[src/rtl/cofre_pkg.sv]
// Shared types and constants for the safe controller.
package cofre_pkg;
   localparam int SENHA_W   = 4;
   localparam int PERTO_MAX = 3;

   typedef enum logic [1:0] {
      FECHADO,
      AVALIA,
      ABERTO,
      BLOQUEADO
   } estado_t;
endpackage

[src/rtl/cofre_avaliador.sv]
// Combinational attempt classifier: unsigned distance without wrap, exact match and near flags.
module cofre_avaliador
   import cofre_pkg::*;
(
   input  logic [SENHA_W-1:0] senha,
   input  logic [SENHA_W-1:0] tentativa,
   output logic [SENHA_W-1:0] diff,
   output logic               igual,
   output logic               perto
);

   always_comb begin
      if (senha >= tentativa) diff = senha - tentativa;
      else                    diff = tentativa - senha;
      igual = (diff == '0);
      perto = !igual && (diff <= SENHA_W'(PERTO_MAX));
   end

endmodule

[src/rtl/cofre_controle.sv]
// Safe controller: password/attempt registers, failure counter and timed lockout.
//   state     | meaning
//   FECHADO   | closed, waiting for an attempt
//   AVALIA    | one-cycle evaluation of the captured attempt
//   ABERTO    | open, password may be reprogrammed
//   BLOQUEADO | lockout, counting down before accepting attempts again
module cofre_controle
   import cofre_pkg::*;
#(
   parameter int                 MAX_FALHAS    = 3,
   parameter int                 BLOQ_CICLOS   = 16,
   parameter logic [SENHA_W-1:0] SENHA_INICIAL = '0
) (
   input  logic                              clk,
   input  logic                              rst,
   input  logic [SENHA_W-1:0]                tentativa,
   input  logic                              confirmar,
   input  logic [SENHA_W-1:0]                nova_senha,
   input  logic                              programar,
   input  logic                              fechar,
   output logic                              led0,
   output logic                              led1,
   output logic                              led2,
   output logic [SENHA_W-1:0]                diferenca,
   output logic                              bloqueado,
   output logic [$clog2(MAX_FALHAS+1)-1:0]   falhas
);

   localparam int FALHAS_W = $clog2(MAX_FALHAS + 1);
   localparam int CNT_W    = (BLOQ_CICLOS > 1) ? $clog2(BLOQ_CICLOS) : 1;

   estado_t             estado, estado_n;
   logic [SENHA_W-1:0]  senha, senha_n;
   logic [SENHA_W-1:0]  tent_q, tent_n;
   logic [CNT_W-1:0]    cnt, cnt_n;
   logic                led1_n, led2_n;
   logic [SENHA_W-1:0]  dif_n;
   logic [FALHAS_W-1:0] falhas_n, falhas_inc;
   logic [SENHA_W-1:0]  diff;
   logic                igual, perto;

   cofre_avaliador u_avaliador (
      .senha     (senha),
      .tentativa (tent_q),
      .diff      (diff),
      .igual     (igual),
      .perto     (perto)
   );

   // led0 and bloqueado come straight from the state register, so they stay registered.
   assign led0      = (estado == ABERTO);
   assign bloqueado = (estado == BLOQUEADO);

   always_comb begin
      estado_n   = estado;
      senha_n    = senha;
      tent_n     = tent_q;
      cnt_n      = cnt;
      led1_n     = led1;
      led2_n     = led2;
      dif_n      = diferenca;
      falhas_n   = falhas;
      falhas_inc = (falhas == FALHAS_W'(MAX_FALHAS)) ? falhas : falhas + FALHAS_W'(1);
      case (estado)
         FECHADO: begin
            if (confirmar) begin
               tent_n   = tentativa;
               led1_n   = 1'b0;
               led2_n   = 1'b0;
               estado_n = AVALIA;
            end
         end
         AVALIA: begin
            dif_n = diff;
            if (igual) begin
               estado_n = ABERTO;
               falhas_n = '0;
               led1_n   = 1'b0;
               led2_n   = 1'b0;
            end else begin
               led1_n   = perto;
               led2_n   = !perto;
               falhas_n = falhas_inc;
               if (falhas_inc == FALHAS_W'(MAX_FALHAS)) begin
                  estado_n = BLOQUEADO;
                  cnt_n    = CNT_W'(BLOQ_CICLOS - 1);
               end else begin
                  estado_n = FECHADO;
               end
            end
         end
         ABERTO: begin
            if (programar) senha_n  = nova_senha;
            if (fechar)    estado_n = FECHADO;
         end
         BLOQUEADO: begin
            // led1 is deliberately left alone so the last near-miss stays visible.
            if (cnt == '0) begin
               estado_n = FECHADO;
               falhas_n = '0;
               led2_n   = 1'b0;
            end else begin
               cnt_n = cnt - CNT_W'(1);
            end
         end
         default: estado_n = FECHADO;
      endcase
   end

   always_ff @(posedge clk) begin
      if (rst) begin
         estado    <= FECHADO;
         senha     <= SENHA_INICIAL;
         tent_q    <= '0;
         cnt       <= '0;
         led1      <= 1'b0;
         led2      <= 1'b0;
         diferenca <= '0;
         falhas    <= '0;
      end else begin
         estado    <= estado_n;
         senha     <= senha_n;
         tent_q    <= tent_n;
         cnt       <= cnt_n;
         led1      <= led1_n;
         led2      <= led2_n;
         diferenca <= dif_n;
         falhas    <= falhas_n;
      end
   end

endmodule

[config.mk]
export PLATFORM = ihp-sg13g2
export DESIGN_NAME = cofre_controle
export DESIGN_NICKNAME = d
export VERILOG_FILES = /design/src/rtl/cofre_pkg.sv /design/src/rtl/cofre_avaliador.sv /design/src/rtl/cofre_controle.sv
export SDC_FILE = /design/constraint.sdc
export NUM_CORES = 1
export LEC_CHECK = 0
export ABC_CLOCK_PERIOD_IN_PS = 2700
export BUFFER_PORTS_ARGS = -buffer_cell sg13g2_buf_4
export CAP_MARGIN = 20
export CORE_MARGIN = 24
export CORE_UTILIZATION = 30
export DETAILED_ROUTE_END_ITERATION = 12
export MAX_ROUTING_LAYER = Metal4
export PLACE_DENSITY = 0.49
export SYNTH_ARGS = -nofsm -noshare
export SYNTH_HDL_FRONTEND = slang
export SYNTH_SLANG_ARGS = --single-unit
[constraint.sdc]
create_clock -name clk -period 2.7 [get_ports clk]
set_clock_uncertainty 0.05 [all_clocks]
set_input_delay 0.54 -clock clk [delete_from_list [all_inputs] [get_ports clk]]
set_output_delay 0.54 -clock clk [all_outputs]
set_load 0.01 [all_outputs]
* Word level (Yosys, flattened, before mapping)
Index checks and enable logic that the tools add are counted.
** Operators by class
- Add/sub/neg operators :: 4
- Multipliers :: 0
- Divide/modulo/power cells :: 0
- Order comparisons :: 2
- Eq/ne operators :: 11
- Shift operators :: 0
- Muxes and demuxes :: 20
- Bitwise gates (word level) :: 0
- Reduce and logical (&&, ||, !) cells :: 16
** Operators by type and width (count)
- two-way mux 4 bit :: 4
- two-way mux 2 bit :: 7
- inequality test 2 bit (second input constant) :: 5
- equality test 2 bit (second input constant) :: 4
- zero test 4 bit :: 2
- case mux 2 bit (4 select lines) :: 1
- case mux 4 bit (2 select lines) :: 1
- AND reduction 2 bit :: 4
- subtractor 4 bit :: 2
- AND reduction 3 bit :: 2
- greater-or-equal comparator 4 bit :: 1
- <= comparator 4 x 2 -> 1 bit (second input constant) :: 1
- two-way mux 1 bit :: 4
- case mux 2 bit (2 select lines) :: 1
- AND reduction 4 bit :: 1
- nonzero test 2 bit :: 2
- subtractor 4 x 1 -> 4 bit (second input constant) :: 1
- case mux 1 bit (3 select lines) :: 1
- nonzero test 3 bit :: 1
- adder 2 x 1 -> 2 bit (second input constant) :: 1
- equality test 2 x 1 -> 1 bit (second input constant) :: 1
- zero test 1 bit :: 2
- zero test 2 bit :: 1
- inequality test 2 x 1 -> 1 bit (second input constant) :: 1
- 2 further kinds :: 2
** Storage, ports and cells
- Bits in registers :: 22
- Bits in latches :: 0
- RAM bits :: 0
- ROM bits :: 0
- Input bits :: 13
- Output and inout bits :: 10
- Word-level logic and storage cells :: 61
- Memories kept :: 0

* Depth between registers and ports, before layout
Gate-level depths: netlist of run 1.
- Word-level depth :: 8
- Depth in mapped cells :: 8
- Mapped depth without buffers :: 7

* Modules after synthesis
From an unflattened synthesis of run 1, not the netlist that was laid out.
** Unflattened totals
- Cells, all modules :: 177
- Area total of the unflattened synthesis :: 2596.1 um^2
** By module, submodules not included
- cofre_controle :: times used 1, cells an instance 120, area each 2048.3 um^2, sequential area each 1077.8 um^2
- cofre_avaliador :: times used 1, cells an instance 57, area each 547.8 um^2, sequential area each 0.0 um^2

* Least setup slack after synthesis of run 1
OpenSTA, ideal clock, no wires.
- Kind :: reg2reg
- Start :: reg senha[0]
- End :: reg diferenca[3]
- Setup time :: 122 ps
- Arrival :: 1006 ps
- Required time :: 2528 ps
- Setup slack :: 1521 ps
- Stages on the path, launching flop included :: 8
- Path buffers :: 0
- Period minus slack after synthesis :: 1179 ps
- Cells stage by stage :: dfrbpq_1 -> nor2b_2 -> nor2_2 -> o21ai_1 -> nand2_1 -> a21o_1 -> a221oi_1 -> nor2_1
** Between the ends
- Longest elaborated chain between the ends :: 2
- Elaborated cells between the ends (all ways) :: 4
- Those cells by class :: 2 x add/sub; 1 x order compare; 1 x mux
** RTL lines
- start, declared :: line cofre_controle.sv:33 : logic [SENHA_W-1:0] senha, senha_n;
- start signal, assigned :: line cofre_controle.sv:122 : senha <= senha_n;
- subtractor 4 bit, or another cell as far along :: line cofre_avaliador.sv:14 : else diff = tentativa - senha;
- two-way mux 4 bit * :: line cofre_avaliador.sv:13 : if (senha >= tentativa) diff = senha - tentativa;
- end signal, assigned :: line cofre_controle.sv:127 : diferenca <= dif_n;
- end, declared :: line cofre_controle.sv:24 : output logic [SENHA_W-1:0] diferenca,
Every way passes the cells marked *; elsewhere a longest branch is shown, timed or not.
A chain may end at the register's enable or synchronous reset.

* Worst setup path after layout of run 1
- Start :: reg estado[1]
- End :: out led0
** Between the ends
- Longest elaborated chain between the ends :: 1
** RTL lines
- start, declared :: line cofre_controle.sv:32 : estado_t estado, estado_n;
- start signal, assigned :: line cofre_controle.sv:121 : estado <= estado_n;
- equality test 2 bit :: line cofre_controle.sv:51 : assign led0 = (estado == ABERTO);
- end, declared :: line cofre_controle.sv:21 : output logic led0,
Every way passes these cells.

==> impl_metrics.json, run 1 <==
{
  "critical_path.endpoint_type": "primary output",
  "synth-warning-count": 1,
  "clock_sinks": 22,
  "drt_first_pass_iters": 4,
  "grt_overflow_total": 0,
  "dr_wl_metal3_um": 2120,
  "number_of_library_cell_types_mapped_by_synthesis": 27,
  "power.share.switching": 0.217,
  "cts-root-buf": "sg13g2_buf_4",
  "grt_max_degree": 9,
  "grt_antenna_before_repair": 0,
  "routed-via-count": 1262,
  "design.final.nets": 236,
  "grt_pass1_vias": 1300,
  "power.static_leakage_nw": 315,
  "internal_power_w": 0.000612,
  "post_drt_wl_per_cell_um": 22.9,
  "maxCapViolCount": 0,
  "dr.first_iter.drc_count": 66,
  "htreeDepth": 2,
  "gr-usage-metal3": 0.0573,
  "gr-max-usage-layer": "Metal2",
  "fp.dieArea_um2": 19200,
  "cts_post_setup_buffers_inserted": 0,
  "die_w_um": 139,
  "tritoncts.num_buffers": 5,
  "n_tap_cell": 0,
  "cp_data_required_time_ns": 2.11,
  "post_synth_inst_count": 172,
  "area_delta_synth_final_pct": 22.7,
  "post_cts_sizing": 0,
  "postLayoutCoreUtil": 0.384,
  "dp_hpwl_um": 4110,
  "number_of_synthesized_register_bits": 22,
  "synthFlopType": "sg13g2_dfrbpq_1",
  "share_of_the_yosys_chip_area_belonging_to_registers": 0.436,
  "post_synthesis_average_cell_area_um2": 14.4,
  "grt_first_pass_wirelength_um": 8160,
  "setup.worst_path.start_class": "flip-flop",
  "path_class": "flip-flop to primary output",
  "finalHoldViolations": 0,
  "setup_repair_after_global_routing_missed_its_margin": "no",
  "die_height_um": 139,
  "initial_utilization": 0.313,
  "route.detailed.drc": 0,
  "seq_power_share": 0.624,
  "ant_nets": 0,
  "clock_path_buffers": 2,
  "drive_gt1_frac": 0.170,
  "hold_path_class": "flip-flop to flip-flop",
  "finalCriticalPeriod_ns": 1.60,
  "cellPowerDensity_nw_per_um2": 258,
  "maximum_fanout_count_along_the_critical_path": 8,
  "coreArea_um2": 7890,
  "metal4_layer_usage_reported_by_global_route": 0,
  "grt_util_metal2": 0.0987,
  "clock_latency_ns": 0.19,
  "setup-tns-final_ns": 0,
  "post-route-period-util": 0.592,
  "antenna_cells_inserted": 0,
  "metal2_length_um": 2890,
  "routability_cong": 0.571,
  "comb_power_share": 0.190,
  "finalSetupViolCount": 0,
  "worstPathArrival_ns": 1.01,
  "result_of_the_run": "finished, final reports clean",
  "fanout_violations": 0,
  "post_detailed_routing_wire_length_um": 5100,
  "peak_clock_frequency_supported_by_timing_mhz": 625,
  "synth_cell_area_um2": 2470,
  "maxSlewViolCount": 0,
  "cts_hold_repair.buffers": 0,
  "power.ir.vdd_worst_v": 0.00132,
  "boundaryPins": 23,
  "vias_per_cell": 5.66,
  "clk_transition_reported_paths_ns": 0.04,
  "total_switching_power_w": 0.000170,
  "power.clock.fraction": 0.186,
  "fp-row-count": 23,
  "grt_resource_usage_total": 0.0525,
  "worst_slew_pin_slew_ns": 0.357,
  "buffer_ports.inserted": 22,
  "tritoncts_clock_tree": "built",
  "worst_slew_margin_rel": 0.858,
  "routed-wl-metal4_um": 89
}
## cell type report
| cell class | count | area [um2] |
|---|---|---|
| clock inverter | 2 | 10.9 |
| timing repair buffer | 26 | 348 |
| clock buffer | 5 | 72.6 |
| inverter | 11 | 61.7 |
| sequential | 22 | 1080 |
| multi-input combinational | 135 | 1300 |
| fill | 517 | 4860 |
| tie | 22 | 160 |
## critical path, cell delays in order (launching register included)
cell	delay [ns]
sg13g2_dfrbpq_1	0.22
sg13g2_inv_1	0.11
sg13g2_nor2_1	0.29
sg13g2_buf_4	0.20
## per-layer routing
metal | share of wire | vias up
Metal1 | - | 693
Metal2 | 0.57 | 552
Metal3 | 0.42 | 17
Metal4 | 0.017 | 0
Metal5 | 0 | -
## final timing paths
| path | start | to | slack (ns) | cells after the start |
|---|---|---|---|---|
| max | estado[1] | led0 | 1.10 | 3 |
| min | led1 | led1 | 0.26 | 2 |
| max reg2reg | senha[2] | cnt[2] | 1.24 | 8 |
| min reg2reg | led1 | led1 | 0.26 | 2 |
## sequential cells by signal (all words and copies together), names as in the netlist
register	flops
tent_q	4
led2	1
senha	4
diferenca	4
falhas	2
estado	2
led1	1
cnt	4
## power groups by stage
stage | combinational [W] | sequential, W | clock, W
global route | 0.000168 | 0.000491 | 0.000166
detailed placement | 0.000150 | 0.000495 | 0
finish | 0.000149 | 0.000488 | 0.000145
CTS | 0.000151 | 0.000489 | 0.000152
global placement | 0.000149 | 0.000495 | 0
floorplan | 0.0000961 | 0.000492 | 0
## cells by family after synthesis
| logic type | synth area share |
|---|---|
| compound gates | 0.196 |
| xor+xnor | 0.0176 |
| buf+inv | 0.0345 |
| flops | 0.436 |
| mux | 0.0367 |
| other cells | 0.00294 |
| simple gates | 0.276 |
## placed cells by master (no fill, tap or decap)
master,n
sg13g2_tiehi,22
sg13g2_a21oi_1,22
sg13g2_and2_1,7
sg13g2_nand2b_2,1
sg13g2_a221oi_1,3
sg13g2_mux2_1,5
sg13g2_nor2_1,10
sg13g2_o21ai_1,20
sg13g2_nand4_1,2
sg13g2_xnor2_1,3
sg13g2_or2_2,1
sg13g2_nor2b_1,7
sg13g2_a21o_1,1
sg13g2_nand2b_1,8
sg13g2_nor2_2,5
sg13g2_nor4_1,1
sg13g2_nand3_1,11
sg13g2_buf_1,4
sg13g2_inv_1,12
sg13g2_nand2_1,16
sg13g2_a21oi_2,1
sg13g2_dfrbpq_1,22
sg13g2_inv_2,1
sg13g2_a22oi_1,3
sg13g2_nor3_1,6
sg13g2_nor2b_2,2
sg13g2_buf_4,27
## synthesized netlist by cell type, types with 2 or more instances
master	instances	area [um2]
sg13g2_a21oi_1	22	200
sg13g2_dfrbpq_1	22	1080
sg13g2_o21ai_1	20	181
sg13g2_nand2_1	16	116
sg13g2_nand3_1	11	99.8
sg13g2_inv_1	10	54.4
sg13g2_nor2_1	10	72.6
sg13g2_nand2b_1	8	72.6
sg13g2_and2_1	7	63.5
sg13g2_nor2b_1	7	63.5
sg13g2_nor3_1	6	54.4
sg13g2_mux2_1	5	90.7
sg13g2_nor2_2	5	54.4
sg13g2_a221oi_1	3	43.5
sg13g2_a22oi_1	3	32.5
sg13g2_xnor2_1	3	43.5
sg13g2_buf_1	2	14.5
sg13g2_nand4_1	2	21.8
sg13g2_nor2b_2	2	25.4
## stage by stage
step | hold WS [ns] | setup WS [ns] | power (W) | std cells | instance area, um2
after global routing | 0.268 | 0.980 | 0.000824 | 223 | 3030
after floorplan | 0.237 | 1.52 | 0.000588 | 193 | 2620
after detailed placement | 0.243 | 1.28 | 0.000645 | 216 | 2950
final | 0.255 | 1.10 | 0.000782 | 223 | 3030
after CTS | 0.258 | 1.09 | 0.000791 | 223 | 3030
after global placement | 0.243 | 1.31 | 0.000643 | 216 | 2950
Note: power is estimated with default switching activity, not from simulation.
==> inputs of run 2 (changes only) <==
--- a/config.mk
+++ b/config.mk
@@ -5,14 +5,15 @@
 export SDC_FILE = /design/constraint.sdc
 export NUM_CORES = 1
 export LEC_CHECK = 0
-export ABC_CLOCK_PERIOD_IN_PS = 2700
+export ABC_AREA = 1
+export ABC_CLOCK_PERIOD_IN_PS = 1420
 export BUFFER_PORTS_ARGS = -buffer_cell sg13g2_buf_4
 export CAP_MARGIN = 20
 export CORE_MARGIN = 24
 export CORE_UTILIZATION = 30
 export DETAILED_ROUTE_END_ITERATION = 12
 export MAX_ROUTING_LAYER = Metal4
-export PLACE_DENSITY = 0.49
+export PLACE_DENSITY = 0.52
 export SYNTH_ARGS = -nofsm -noshare
 export SYNTH_HDL_FRONTEND = slang
 export SYNTH_SLANG_ARGS = --single-unit
==> constraint.sdc (replaced) <==
create_clock -name clk -period 1.42 [get_ports clk]
set_clock_uncertainty 0.05 [all_clocks]
set_input_delay 0.284 -clock clk [delete_from_list [all_inputs] [get_ports clk]]
set_output_delay 0.284 -clock clk [all_outputs]
set_load 0.01 [all_outputs]
==> run 2 against run 1 <==
- register-to-register slack got worse by 1.1 ns
- critical path type is now flip-flop to flip-flop
- cell count fell by 6.7%
- core utilization rose by 0.37 points
- die area fell by 7.2%
- first-iteration DRC count fell by 23%
- worst hold slack got worse by 0.056 ns
- critical endpoint is now cnt[0]
- wire length fell by 21%
- sequential share of layout area rose by 3.5 points
- via count fell by 16%
==> impl_metrics.json, run 2 <==
{
  "result_of_the_run": "finished, final reports clean",
  "grt_pass1_vias": 1116,
  "post_cts_sizing": 0,
  "finalSetupViolCount": 0,
  "synth_cell_area_um2": 2200,
  "most-common-layout-cells": "sg13g2_inv_1, sg13g2_buf_4, sg13g2_a21oi_1, sg13g2_dfrbpq_1, sg13g2_tiehi",
  "initial_utilization": 0.310,
  "filler_cell_count": 455,
  "routed-via-count": 1056,
  "grt_resource_usage_total": 0.0464,
  "buffer_ports.inserted": 22,
  "critical_path.max_stage_delay_ns": 0.23,
  "grt_first_pass_wirelength_um": 6570,
  "fp.dieArea_um2": 17900,
  "die_height_um": 134,
  "synth-simple-area-share": 0.219,
  "grt_antenna_before_repair": 0,
  "routability_cong": 0.618,
  "maximum_fanout_count_along_the_critical_path": 5,
  "tritoncts.num_buffers": 5,
  "finalCriticalPeriod_ns": 1.24,
  "worst_slew_pin_slew_ns": 0.235,
  "dp_hpwl_um": 3270,
  "cpMaxStageDelayCell": "sg13g2_dfrbpq_1",
  "synthFlopType": "sg13g2_dfrbpq_1",
  "drive_gt1_frac": 0.188,
  "number_of_library_cell_types_mapped_by_synthesis": 20,
  "power.static_leakage_nw": 284,
  "fanout_violations": 0,
  "critical_path.endpoint": "cnt[0]",
  "power.ir.vdd_worst_v": 0.00396,
  "cts_hold_repair.buffers": 0,
  "setup.worst_path.start_class": "flip-flop",
  "cts-root-buf": "sg13g2_buf_4",
  "htreeDepth": 2,
  "post_synth_most_frequent_cells": "sg13g2_inv_1, sg13g2_a21oi_1, sg13g2_dfrbpq_1",
  "timing.rr.end": "cnt[0]",
  "hold_path_class": "input pin to flip-flop",
  "maxCapViolCount": 0,
  "r2r.worst_path.cells": 10,
  "worstPathArrival_ns": 1.26,
  "worst_slew_margin_rel": 0.906,
  "reg2reg_slack_ns": 0.18,
  "synth.largest_area_cell": "sg13g2_dfrbpq_1",
  "synth_comb_area_leader": "simple AND/OR/NAND/NOR gates",
  "fp-row-count": 22,
  "path_class": "flip-flop to flip-flop",
  "clock_sinks": 22,
  "most_common_cell_after_layout_fill_and_taps_aside": "sg13g2_inv_1",
  "setup-tns-final_ns": 0,
  "synth.mux.area_fraction": 0,
  "critical_path.top_delay_family": "simple AND/OR/NAND/NOR gates",
  "ant_nets": 0,
  "critical_path.reg2reg.startpoint": "senha[2]",
  "die_w_um": 134,
  "most_common_cell_in_the_synthesized_netlist": "sg13g2_inv_1",
  "finalHoldViolations": 0,
  "dr.first_iter.drc_count": 51,
  "drt_first_pass_iters": 4,
  "cp_data_required_time_ns": 1.44,
  "grt_overflow_total": 0,
  "synthDominantCellAreaShare": 0.490,
  "boundaryPins": 23,
  "synth_xor_xnor_area_share": 0.0198,
  "critical_path.cell_chain": "xor2_1, nor2_2, nand3_1, inv_2, nor2_2, nand2_2, nand2_2, inv_2, a21o_1, a21oi_1",
  "vias_per_cell": 5.08,
  "tritoncts_clock_tree": "built",
  "hold_ws_ns": 0.200,
  "peak_clock_frequency_supported_by_timing_mhz": 808,
  "n_tap_cell": 0,
  "route.detailed.drc": 0,
  "clock_latency_ns": 0.20,
  "cellPowerDensity_nw_per_um2": 553,
  "critical_path_buf_inv_count": 2,
  "synth-compound-area-share": 0.190,
  "design.final.nets": 221,
  "cts_post_setup_buffers_inserted": 0,
  "area_delta_synth_final_pct": 25.2,
  "grt_max_degree": 9,
  "total_stage_count_of_the_critical_path": 10,
  "setup_repair_after_global_routing_missed_its_margin": "no",
  "synth_area_leaders": "sg13g2_dfrbpq_1, sg13g2_a21oi_1, sg13g2_o21ai_1",
  "clk_transition_reported_paths_ns": 0.04,
  "post_synth_inst_count": 158,
  "number_of_synthesized_register_bits": 22,
  "post_detailed_routing_wire_length_um": 4010,
  "worst_setup_path_startpoint": "senha[2]",
  "post-route-period-util": 0.871,
  "post_drt_wl_per_cell_um": 19.3,
  "share_of_the_yosys_chip_area_belonging_to_registers": 0.490,
  "coreArea_um2": 7110,
  "maxSlewViolCount": 0,
  "critical_path.endpoint_type": "flip-flop",
  "post_synthesis_average_cell_area_um2": 13.9,
  "synth-warning-count": 1,
  "antenna_cells_inserted": 0,
  "clock_path_buffers": 2
}
==> run 2: metrics by stage <==
stage | cells | power, W | utilization | instance area [um2] | setup WS (ns)
2_1_floorplan | 179 | 0.00115 | - | 2350 | 0.343
3_3_place_gp | 201 | 0.00126 | 0.376 | 2670 | 0.240
3_5_place_dp | 201 | 0.00126 | 0.376 | 2670 | 0.193
4_1_cts | 208 | 0.00154 | 0.388 | 2760 | 0.179
5_1_grt | 208 | 0.00162 | 0.388 | 2760 | 0.0574
6_report | 208 | 0.00153 | 0.388 | 2760 | 0.183
==> run 2: where the power goes <==
part	switching [W]	total (W)	internal (W)
logic	0.000166	0.000295	0.000130
registers	0.0000302	0.000951	0.000921
clock network	0.000145	0.000279	0.000134
total	0.000340	0.00153	0.00118
==> run 2: logic make-up after synthesis <==
logic type,Yosys count
XOR/XNOR,3
AND/OR/NAND/NOR,57
buffers and inverters,30
flip-flops,22
AO/OA/AOI/OAI,45
other,1
==> run 2: worst min-delay path by stage <==
stage / start / end / cells after the start
final: rst / estado[0] / 2
after global routing: rst / estado[0] / 2
after CTS: rst / led2 / 2
after detailed placement: tent_q[0] / tent_q[0] / 2
after global placement: tent_q[0] / tent_q[0] / 2
after floorplan: tent_q[1] / tent_q[1] / 2
==> run 2: cell type report <==
class,instances,area (um2),share of cell area
Clock buffer,5,72.6,0.0263
Clock inverter,2,10.9,0.00395
Multi-Input combinational cell,105,945,0.343
Sequential cell,22,1080,0.391
Timing Repair Buffer,24,334,0.121
Inverter,28,156,0.0566
Tie cell,22,160,0.0579
==> run 2: routing by layer <==
| metal | global-route usage | routed length [um] | part of all wire |
|---|---|---|---|
| Metal4 | 0 | 64 | 0.016 |
| Metal5 | - | 0 | 0 |
| Metal3 | 0.0526 | 1700 | 0.42 |
| Metal2 | 0.0847 | 2250 | 0.56 |
==> inputs of run 3 (changes only) <==
--- a/config.mk
+++ b/config.mk
@@ -5,15 +5,14 @@
 export SDC_FILE = /design/constraint.sdc
 export NUM_CORES = 1
 export LEC_CHECK = 0
-export ABC_AREA = 1
-export ABC_CLOCK_PERIOD_IN_PS = 1420
+export ABC_CLOCK_PERIOD_IN_PS = 1600
 export BUFFER_PORTS_ARGS = -buffer_cell sg13g2_buf_4
 export CAP_MARGIN = 20
 export CORE_MARGIN = 24
 export CORE_UTILIZATION = 30
 export DETAILED_ROUTE_END_ITERATION = 12
 export MAX_ROUTING_LAYER = Metal4
-export PLACE_DENSITY = 0.52
+export PLACE_DENSITY = 0.49
 export SYNTH_ARGS = -nofsm -noshare
 export SYNTH_HDL_FRONTEND = slang
 export SYNTH_SLANG_ARGS = --single-unit
==> constraint.sdc (replaced) <==
create_clock -name clk -period 1.6 [get_ports clk]
set_clock_uncertainty 0.05 [all_clocks]
set_input_delay 0.32 -clock clk [delete_from_list [all_inputs] [get_ports clk]]
set_output_delay 0.32 -clock clk [all_outputs]
set_load 0.02 [all_outputs]
==> run 3 against run 2 <==
- cell count up 8.2%
- register-to-register slack about the same
- sequential power down 13%
- non-clock buffer count up 4
- worst hold slack improved by 0.037 ns
- clock power shrank 11%
- combinational power down 11%
- flip-flop and latch count unchanged
- global-route usage grew 0.60 points
- maximum frequency decreased by 13%
- core utilization decreased by 0.096 points
- critical path type unchanged
==> impl_metrics.json, run 3 (same netlist as run 1, synthesis figures left out) <==
{
  "cp_data_required_time_ns": 1.61,
  "grt_first_pass_wirelength_um": 8090,
  "fp.dieArea_um2": 19200,
  "r2r.worst_path.cells": 7,
  "power.ir.vdd_worst_v": 0.00161,
  "initial_utilization": 0.313,
  "antenna_cells_inserted": 0,
  "area_delta_synth_final_pct": 23.6,
  "htreeDepth": 2,
  "cellPowerDensity_nw_per_um2": 438,
  "setup-tns-final_ns": 0,
  "buffer_ports.inserted": 22,
  "post_drt_wl_per_cell_um": 22.4,
  "coreArea_um2": 7890,
  "placedCellCount": 218,
  "boundaryPins": 23,
  "dp_hpwl_um": 4160,
  "cpMaxStageDelayCell": "sg13g2_o21ai_1",
  "worst_hold_path.endpoint": "falhas[0]",
  "layout.cells.non_filler": 225,
  "setup_repair_after_global_routing_missed_its_margin": "no",
  "routed-via-count": 1280,
  "maximum_fanout_count_along_the_critical_path": 7,
  "result_of_the_run": "finished, final reports clean",
  "worst_setup_path_startpoint": "senha[0]",
  "drt_first_pass_iters": 4,
  "grt_pass1_vias": 1295,
  "peak_clock_frequency_supported_by_timing_mhz": 703,
  "filler_cell_count": 525,
  "worst_slew_margin_rel": 0.859,
  "finalSetupViolCount": 0,
  "clock_sinks": 22,
  "hold_ws_ns": 0.236,
  "post_detailed_routing_wire_length_um": 5040,
  "clock_path_buffers": 2,
  "vias_per_cell": 5.69,
  "fp-row-count": 23,
  "worst_slew_pin_slew_ns": 0.353,
  "reg2reg_slack_ns": 0.18,
  "placed_area_um2": 2970,
  "n_tap_cell": 0,
  "routability_cong": 0.573,
  "timing.rr.end": "led1",
  "worstPathArrival_ns": 1.44,
  "grt_max_degree": 9,
  "dr.first_iter.drc_count": 56,
  "design.final.nets": 238,
  "critical_path.reg2reg.startpoint": "senha[0]",
  "cts_post_setup_buffers_inserted": 0,
  "clock_latency_ns": 0.19,
  "maxSlewViolCount": 0,
  "tritoncts.num_buffers": 5,
  "post-route-period-util": 0.889,
  "hold_start": "rst",
  "finalHoldViolations": 0,
  "clk_transition_reported_paths_ns": 0.04,
  "most-common-layout-cells": "sg13g2_buf_4, sg13g2_a21oi_1, sg13g2_dfrbpq_1, sg13g2_tiehi, sg13g2_o21ai_1",
  "ant_nets": 0,
  "maxCapViolCount": 0,
  "power.static_leakage_nw": 312,
  "path_class": "flip-flop to flip-flop",
  "route.detailed.drc": 0,
  "tritoncts_clock_tree": "built",
  "critical_path.max_stage_delay_ns": 0.30,
  "post_cts_sizing": 0,
  "grt_resource_usage_total": 0.0524,
  "grt_antenna_before_repair": 0,
  "cts_hold_repair.buffers": 0,
  "hold_path_class": "input pin to flip-flop",
  "die_w_um": 139,
  "fanout_violations": 0,
  "grt_overflow_total": 0,
  "cts-root-buf": "sg13g2_buf_4",
  "finalInstanceArea_um2": 3050,
  "postLayoutCoreUtil": 0.387,
  "drive_gt1_frac": 0.173,
  "setup.worst_path.start_class": "flip-flop",
  "critical_path.endpoint_type": "flip-flop",
  "die_height_um": 139,
  "finalCriticalPeriod_ns": 1.42,
  "critical_path.cell_chain": "nor2b_2, nor2_2, o21ai_1, nor2_2, a22oi_1, nand3_1, o21ai_1",
  "most_common_cell_after_layout_fill_and_taps_aside": "sg13g2_buf_4",
  "hold_path_depth": 2
}
-- run 3: worst max path at each step --
stage / end / slack [ns]
after floorplan: diferenca[3] / 0.42
after global placement: led1 / 0.21
after detailed placement: led1 / 0.18
after CTS: led1 / 0.17
after global routing: led1 / 0.02
final: led1 / 0.18
-- run 3: metrics by stage --
| step | power, W | setup WS (ns) |
|---|---|---|
| after global routing | 0.00141 | 0.0170 |
| after floorplan | 0.00100 | 0.421 |
| after global placement | 0.00110 | 0.211 |
| after detailed placement | 0.00110 | 0.179 |
| after CTS | 0.00135 | 0.165 |
| final | 0.00134 | 0.177 |
-- run 3: worst max-delay path, delay by kind of cell (launching register included) --
kind               cells  cell delay [ns]
AOI/OAI and AO/OA      3             0.57
and+or+nand+nor        4             0.47
DFF                    1             0.21
-- run 3: layout make-up --
cell class | instances | area (um2) | share of cell area
multi-input cells | 135 | 1300 | 0.426
flip-flops and latches | 22 | 1080 | 0.353
repair buffers | 28 | 370 | 0.121
tie cells | 22 | 160 | 0.0523
clock buffers | 5 | 72.6 | 0.0238
inverters | 11 | 61.7 | 0.0202
clock inverters | 2 | 10.9 | 0.00357
-- run 3: layer usage --
metal | vias to the layer above | part of all wire | wire length [um] | track usage
Metal1 | 704 | - | - | -
Metal3 | 22 | 0.41 | 2070 | 0.0562
Metal4 | 0 | 0.019 | 95 | 0
Metal2 | 554 | 0.57 | 2880 | 0.0999
Metal5 | - | 0 | 0 | -
-- run 3: power breakdown --
part	internal [W]	switching (W)
Combinational	0.000120	0.000144
Clock	0.000119	0.000130
Sequential	0.000797	0.0000279
